--- src/rtl/seq_divider_hl.sv ---
// rtl/seq_divider_hl.sv - sequential restoring divider, N-bit dividend by N/2-bit divisor
module seq_divider_hl #(
   parameter int N = 16
) (
   input  logic           clk,
   input  logic           rst_n,
   input  logic           start,
   input  logic [N-1:0]   dividend,
   input  logic [N/2-1:0] divisor,
   output logic           busy,
   output logic           done,
   output logic           ovf,
   output logic [N/2-1:0] quotient,
   output logic [N/2-1:0] remainder
);
   localparam int H  = N / 2;
   localparam int CW = $clog2(H + 1);

   typedef enum logic [1:0] {S_IDLE, S_RUN, S_DONE} state_t;

   state_t         r_state;
   state_t         w_next_state;
   logic [N-1:0]   r_w;
   logic [H-1:0]   r_d;
   logic [CW-1:0]  r_cnt;
   logic           r_ovf;
   logic [H-1:0]   r_quot;
   logic [H-1:0]   r_rem;

   logic           w_ovf_cond;
   logic [H:0]     w_t;
   logic [H:0]     w_diff;
   logic           w_ge;
   logic [H-1:0]   w_wh_next;
   logic [H-1:0]   w_wl_next;
   logic           w_last;

   // A quotient wider than H bits shows up as a high half already >= divisor.
   assign w_ovf_cond = (divisor == '0) || (dividend[N-1:H] >= divisor);

   assign w_t       = {r_w[N-1:H], r_w[H-1]};
   assign w_diff    = w_t - {1'b0, r_d};
   assign w_ge      = (w_t >= {1'b0, r_d});
   assign w_wh_next = w_ge ? w_diff[H-1:0] : w_t[H-1:0];
   assign w_wl_next = {r_w[H-2:0], w_ge};
   assign w_last    = (r_cnt == CW'(H - 1));

   always_ff @(posedge clk or negedge rst_n) begin
      if (!rst_n) begin
         r_state <= S_IDLE;
      end else begin
         r_state <= w_next_state;
      end
   end

   always_comb begin
      w_next_state = r_state;
      case (r_state)
         S_IDLE:  if (start) w_next_state = w_ovf_cond ? S_DONE : S_RUN;
         S_RUN:   if (w_last) w_next_state = S_DONE;
         S_DONE:  w_next_state = S_IDLE;
         default: w_next_state = S_IDLE;
      endcase
   end

   always_comb begin
      busy = (r_state != S_IDLE);
      done = (r_state == S_DONE);
   end

   always_ff @(posedge clk or negedge rst_n) begin
      if (!rst_n) begin
         r_w    <= '0;
         r_d    <= '0;
         r_cnt  <= '0;
         r_ovf  <= 1'b0;
         r_quot <= '0;
         r_rem  <= '0;
      end else begin
         case (r_state)
            S_IDLE: begin
               if (start) begin
                  r_d   <= divisor;
                  r_cnt <= '0;
                  if (w_ovf_cond) begin
                     r_ovf  <= 1'b1;
                     r_quot <= '1;
                     r_rem  <= '0;
                  end else begin
                     r_w   <= dividend;
                     r_ovf <= 1'b0;
                  end
               end
            end
            S_RUN: begin
               r_w   <= {w_wh_next, w_wl_next};
               r_cnt <= r_cnt + CW'(1);
               // Results are published only once the last quotient bit is in.
               if (w_last) begin
                  r_quot <= w_wl_next;
                  r_rem  <= w_wh_next;
               end
            end
            default: ;
         endcase
      end
   end

   assign ovf       = r_ovf;
   assign quotient  = r_quot;
   assign remainder = r_rem;
endmodule

--- config.mk ---
export PLATFORM = ihp-sg13g2
export DESIGN_NAME = seq_divider_hl
export DESIGN_NICKNAME = d
export VERILOG_FILES = /design/src/rtl/seq_divider_hl.sv
export SDC_FILE = /design/constraint.sdc
export NUM_CORES = 1
export LEC_CHECK = 0
export BUFFER_PORTS_ARGS = -buffer_cell sg13g2_buf_1
export CAP_MARGIN = 25
export CORE_MARGIN = 35
export CORE_UTILIZATION = 60
export DETAILED_ROUTE_END_ITERATION = 8
export PLACE_DENSITY = 0.88
export SYNTH_ARGS = -nofsm -noshare
export SYNTH_HDL_FRONTEND = slang
export SYNTH_SLANG_ARGS = --single-unit
--- constraint.sdc ---
create_clock -name clk -period 5 [get_ports clk]
set_clock_uncertainty 0.1 [all_clocks]
set_input_delay 1 -clock clk [delete_from_list [all_inputs] [get_ports clk]]
set_output_delay 1 -clock clk [all_outputs]
set_load 0.05 [all_outputs]
# Word level (Yosys, flattened, before mapping)
# Cells that the tools add are included.
# W data, S select, Z words.
# word_totals
ramBits	0
latchBits	0
wordCells	47
ff_bits	47
memories	0
rom_bits	0
output_inout_bits	19
# op_classes
n_bitwise	0
multipliers	0
n_eq_ne	7
n_reduce_logical	10
n_lt_le_gt_ge	2
n_shift	0
muxes	19
div_mod_pow	0
n_addsub	2
# op_table
op	count
$mux W8	7
$mux W16	2
$pmux W16 S2	1
$pmux W8 S2	2
$ge A9 B8 Y1	1
$ge A8 B8 Y1	1
$logic_not A8 Y1	1
$ne A2 B2 Y1 const B	4
$pmux W4 S2	1
$sub A8 B8 Y8	1
$mux W2	3
$reduce_and A2 Y1	3
$add A4 B1 Y4 const B	1
$eq A4 B3 Y1 const B	1
$mux W4	1
$pmux W2 S2	1
$reduce_and A4 Y1	1
$reduce_bool A2 Y1	2
$reduce_and A3 Y1	1
$eq A2 B1 Y1 const B	1
$eq A2 B2 Y1 const B	1
$logic_not A2 Y1	1
$logic_or A1 B1 Y1	1
$mux W1	1

# Logic depth before layout (Yosys ltp)
# logic_depth
word_depth	5
depth_mapped	10

# Worst setup path before layout
# No wires, ideal clock.
# synth_timing
kind	input port to flip-flop
start	in dividend[8]
end	reg r_w[7]
setup_slack_ns	2.606
t_arrival_ns	2.172
setup_ns	0.122
cell_stages	7
path_buffers	1
path_cell_list	nand2b_1 -> a221oi_1 -> nor4_1 -> nor4_2 -> buf_2 -> mux2_1 -> mux2_1
# synth_between
elab_chain_cells	4
# synth_rtl
element	line_no	rtl
start: declaration	8	input logic [N-1:0] dividend,
$ge A8 B8 Y1	39	assign w_ovf_cond = (divisor == '0) || (dividend[N-1:H] >= divisor);
$logic_or A1 B1 Y1	39	
$ne A2 B2 Y1 (no source line)	-	
$reduce_and A3 Y1 (no source line)	-	
end signal: assignment	90	r_w <= dividend;
end signal: assignment	96	r_w <= {w_wh_next, w_wl_next};
end: declaration	23	logic [N-1:0] r_w;
# Every way passes these cells.
# A chain may end at the register's enable or synchronous reset.

# Final worst setup path
# layout_timing
start	in dividend[8]
end	reg r_w[1]
# Same word-level chain as after synthesis.

==> flow_summary.toml <==
[placement]
post-place-cells = 371
dpl-instance-area_mm2 = 0.00533
port-buffer-count = 45
globalplace.congestion = 0.500
place_hpwl_mm = 8.43

[detailed_routing]
vias_per_cell = 6.60
route.layer.metal2.wl_mm = 5.19
wl_per_cell_um = 27.3
drt-pass1-iter-count = 4
dr_wl_metal3_mm = 4.71
total_detailed_routing_wirelength_mm = 10.4
detail_route.iter0.violations = 178
detailroute.via_count = 2514
drt.antenna.violating_nets = 0
routed-wl-metal4_um = 480
drc_errors = 0

[worst_hold_path]
hold-path-cell-count = 2
hold_path_end = "remainder[6]"
holdCritPathClass = "register to register"
worst_hold_startpoint = "remainder[6]"

[cts]
clkTransAtPathRegs_ns = 0.04
ctsRootBufferMaster = "sg13g2_buf_4"
worstSkewPairLatency_ns = 0.23
tritoncts = "done"
cts_htree_levels = 3
cts.repair_timing.setup_buffer_count = 0
cts_hold_repair.buffers = 0
cts_sink_count = 47
cts_inserted_buffers = 9
cts.path.max_buffers = 2
post_cts.resized_instances = 0

[floorplan]
design.core.area_mm2 = 0.00793
boundaryPins = 46
chipHeight_um = 161
die_width_um = 161
initial_utilization_pct = 63.0
std_cell_rows = 23
die_area_mm2 = 0.0260
floorplan.tapcells = 0

[timing]
pins_over_their_fanout_limit = 0
fin_setup_tns_ns = 0
holdWs_ns = 0.181
period_share_pct = 54.8
finalMaxSlewViolations = 0
tightest_slew_ns = 0.479
relSlewSlack_pct = 80.9
final_number_of_setup_violating_endpoints = 0
rsz0062_at_grt = "false"
fmaxAchievable_ghz = 0.365
report.final.hold_viol_count = 0
timing.final.crit_period_ns = 2.74

[synthesis]
postSynthCellCount = 318
post-synth-top-count-cell = "sg13g2_dfrbpq_1"
synth_area_mm2 = 0.00500
synth_top_cells_by_count = "47 x sg13g2_dfrbpq_1, 37 x sg13g2_nand2_1, 33 x sg13g2_o21ai_1, 26 x sg13g2_nor2_1, 20 x sg13g2_nor2b_1"
yosysTopAreaCellShare_pct = 46.1
yosysUniqueCellTypes = 35
post_synth.cell_area_avg_um2 = 15.7
synth_largest_area_cell = "sg13g2_dfrbpq_1"
yosys_most_used_dff = "sg13g2_dfrbpq_1"
yosysSeqAreaShare_pct = 46.1
synth-seq-cells = 47
synth.yosys.warnings = 1
largest_cells_by_area_after_synthesis = "sg13g2_dfrbpq_1 46%, sg13g2_o21ai_1 6.0%, sg13g2_nand2_1 5.4%, sg13g2_mux2_1 4.7%, sg13g2_a221oi_1 4.6%"
syn_nets = 345

[critical_path]
ff2ff_path_depth = 8
critical_path.cell_chain = "buf_1, nand2b_1, a221oi_1, nor4_1, nor4_2, buf_1, buf_1, buf_1, a221oi_1, nor2_1"
kind_of_start_point_of_the_critical_path = "primary input"
timing.rr.start = "r_w[10]"
cp_common_cell = "sg13g2_buf_1"
worst-setup-path-type = "primary input to register"
critPathMaxStageDelay_ns = 0.29
worstPathRequired_ns = 4.99
endpoint_kind = "register"
r2r_slack_ns = 2.98
kind_of_cell_adding_the_most_delay_to_the_critical_path = "buffers and inverters"
r2r_end = "r_w[13]"
crit_path_max_fanout = 8
cp.buffers_inverters = 4
arrival_ns = 2.73
critPathSlowestCell = "sg13g2_a221oi_1"

[outcome]
status = "completed"

[layout]
share_of_layout_cells_above_drive_strength_1_pct = 4.72
postLayoutCellArea_mm2 = 0.00547
design.final.nets = 409
utilization_pct = 69.0
flow.area_growth_from_synthesis_pct = 9.44
area.sequential_mm2 = 0.00230
final_cells = 381
nFillCells = 386
antennaDiodeCount = 0
multi_input_comb_area_mm2 = 0.00245

[global_routing]
antenna_found_initial = 0
groute.usage.overall_pct = 5.37
grt_pass1_wl_mm = 16.0
number_of_global_route_vias_before_repair = 2480
grt_overflow = 0
grt_start_max_net_pins = 9

[power]
ir_worst_vdd_mv = 3.27
power.static_leakage_uw = 0.181
power.density_mw_per_mm2 = 304

[run]
maxCapViolations = 0
where the power goes:
group	total [uW]	internal [uW]	switching [uW]
logic	718	285	433
registers	800	715	84.4
clock network	146	66.8	78.9
total	1660	1070	596
worst max-delay path by stage:
stage	to	cells past startpoint	start
final	r_w[1]	10	dividend[8]
after global routing	r_w[1]	10	dividend[8]
after CTS	r_w[1]	10	dividend[8]
after detailed placement	r_w[1]	10	dividend[8]
after global placement	r_w[0]	10	dividend[8]
after floorplan	r_w[7]	7	dividend[8]
kinds of logic after synthesis:
family          synth area share, %
xor+xnor                       2.61
simple gates                   25.1
flops                          46.1
mux                            5.52
compound gates                 15.7
buf+inv                        5.01
registers in the layout, indices dropped and copies added (netlist names):
name and count:
quotient 8, remainder 8, r_d 8, r_cnt 4, r_state 2, ovf 1, r_w 16
area by class of cell:
cell class / count / share of cell area (%)
multi-input cells: 239 / 44.7
flip-flops and latches: 47 / 42.1
clock inverters: 1 / 0.0995
inverters: 18 / 1.82
repair buffers: 67 / 8.89
clock buffers: 9 / 2.39
stage by stage:
stage | worst slack (ns) | total power [uW]
2_1_floorplan | 2.61 | 1350
3_3_place_gp | 2.16 | 1490
3_5_place_dp | 2.08 | 1520
4_1_cts | 2.32 | 1660
5_1_grt | 2.17 | 1760
6_report | 2.26 | 1660
tightest hold or removal path, cell delays in order, from the launching register on:
cell,delay [ns]
sg13g2_dfrbpq_1,0.18
sg13g2_nand2_1,0.03
sg13g2_o21ai_1,0.04
routing by layer:
layer   vias up  share of wire (%)  global-route usage, %
Metal1     1279                  -                      -
Metal2     1150                 50                   13.2
Metal3       81                 45                   8.76
Metal4        4                4.6                      0
Metal5        -               0.19                      0
cell usage in the layout, fill, tap and decap left out:
master	count
sg13g2_or2_1	2
sg13g2_nor4_1	2
sg13g2_nand3_1	9
sg13g2_or3_2	1
sg13g2_buf_1	67
sg13g2_or4_2	1
sg13g2_or3_1	4
sg13g2_a21oi_1	15
sg13g2_nand2b_2	1
sg13g2_mux2_2	2
sg13g2_a21o_1	5
sg13g2_and4_1	1
sg13g2_nand2_1	37
sg13g2_nor2b_2	1
sg13g2_xnor2_1	4
sg13g2_a22oi_1	5
sg13g2_or2_2	1
sg13g2_inv_2	1
sg13g2_o21ai_1	33
sg13g2_mux2_1	13
sg13g2_nor2b_1	20
sg13g2_nor4_2	1
sg13g2_nor2_1	26
sg13g2_nand4_1	7
sg13g2_inv_1	18
sg13g2_xor2_1	5
sg13g2_or4_1	3
sg13g2_nand2b_1	15
sg13g2_buf_4	9
sg13g2_dfrbpq_1	47
sg13g2_nor3_1	6
sg13g2_a221oi_1	16
sg13g2_and2_1	3
(Power assumes the default switching activity.)
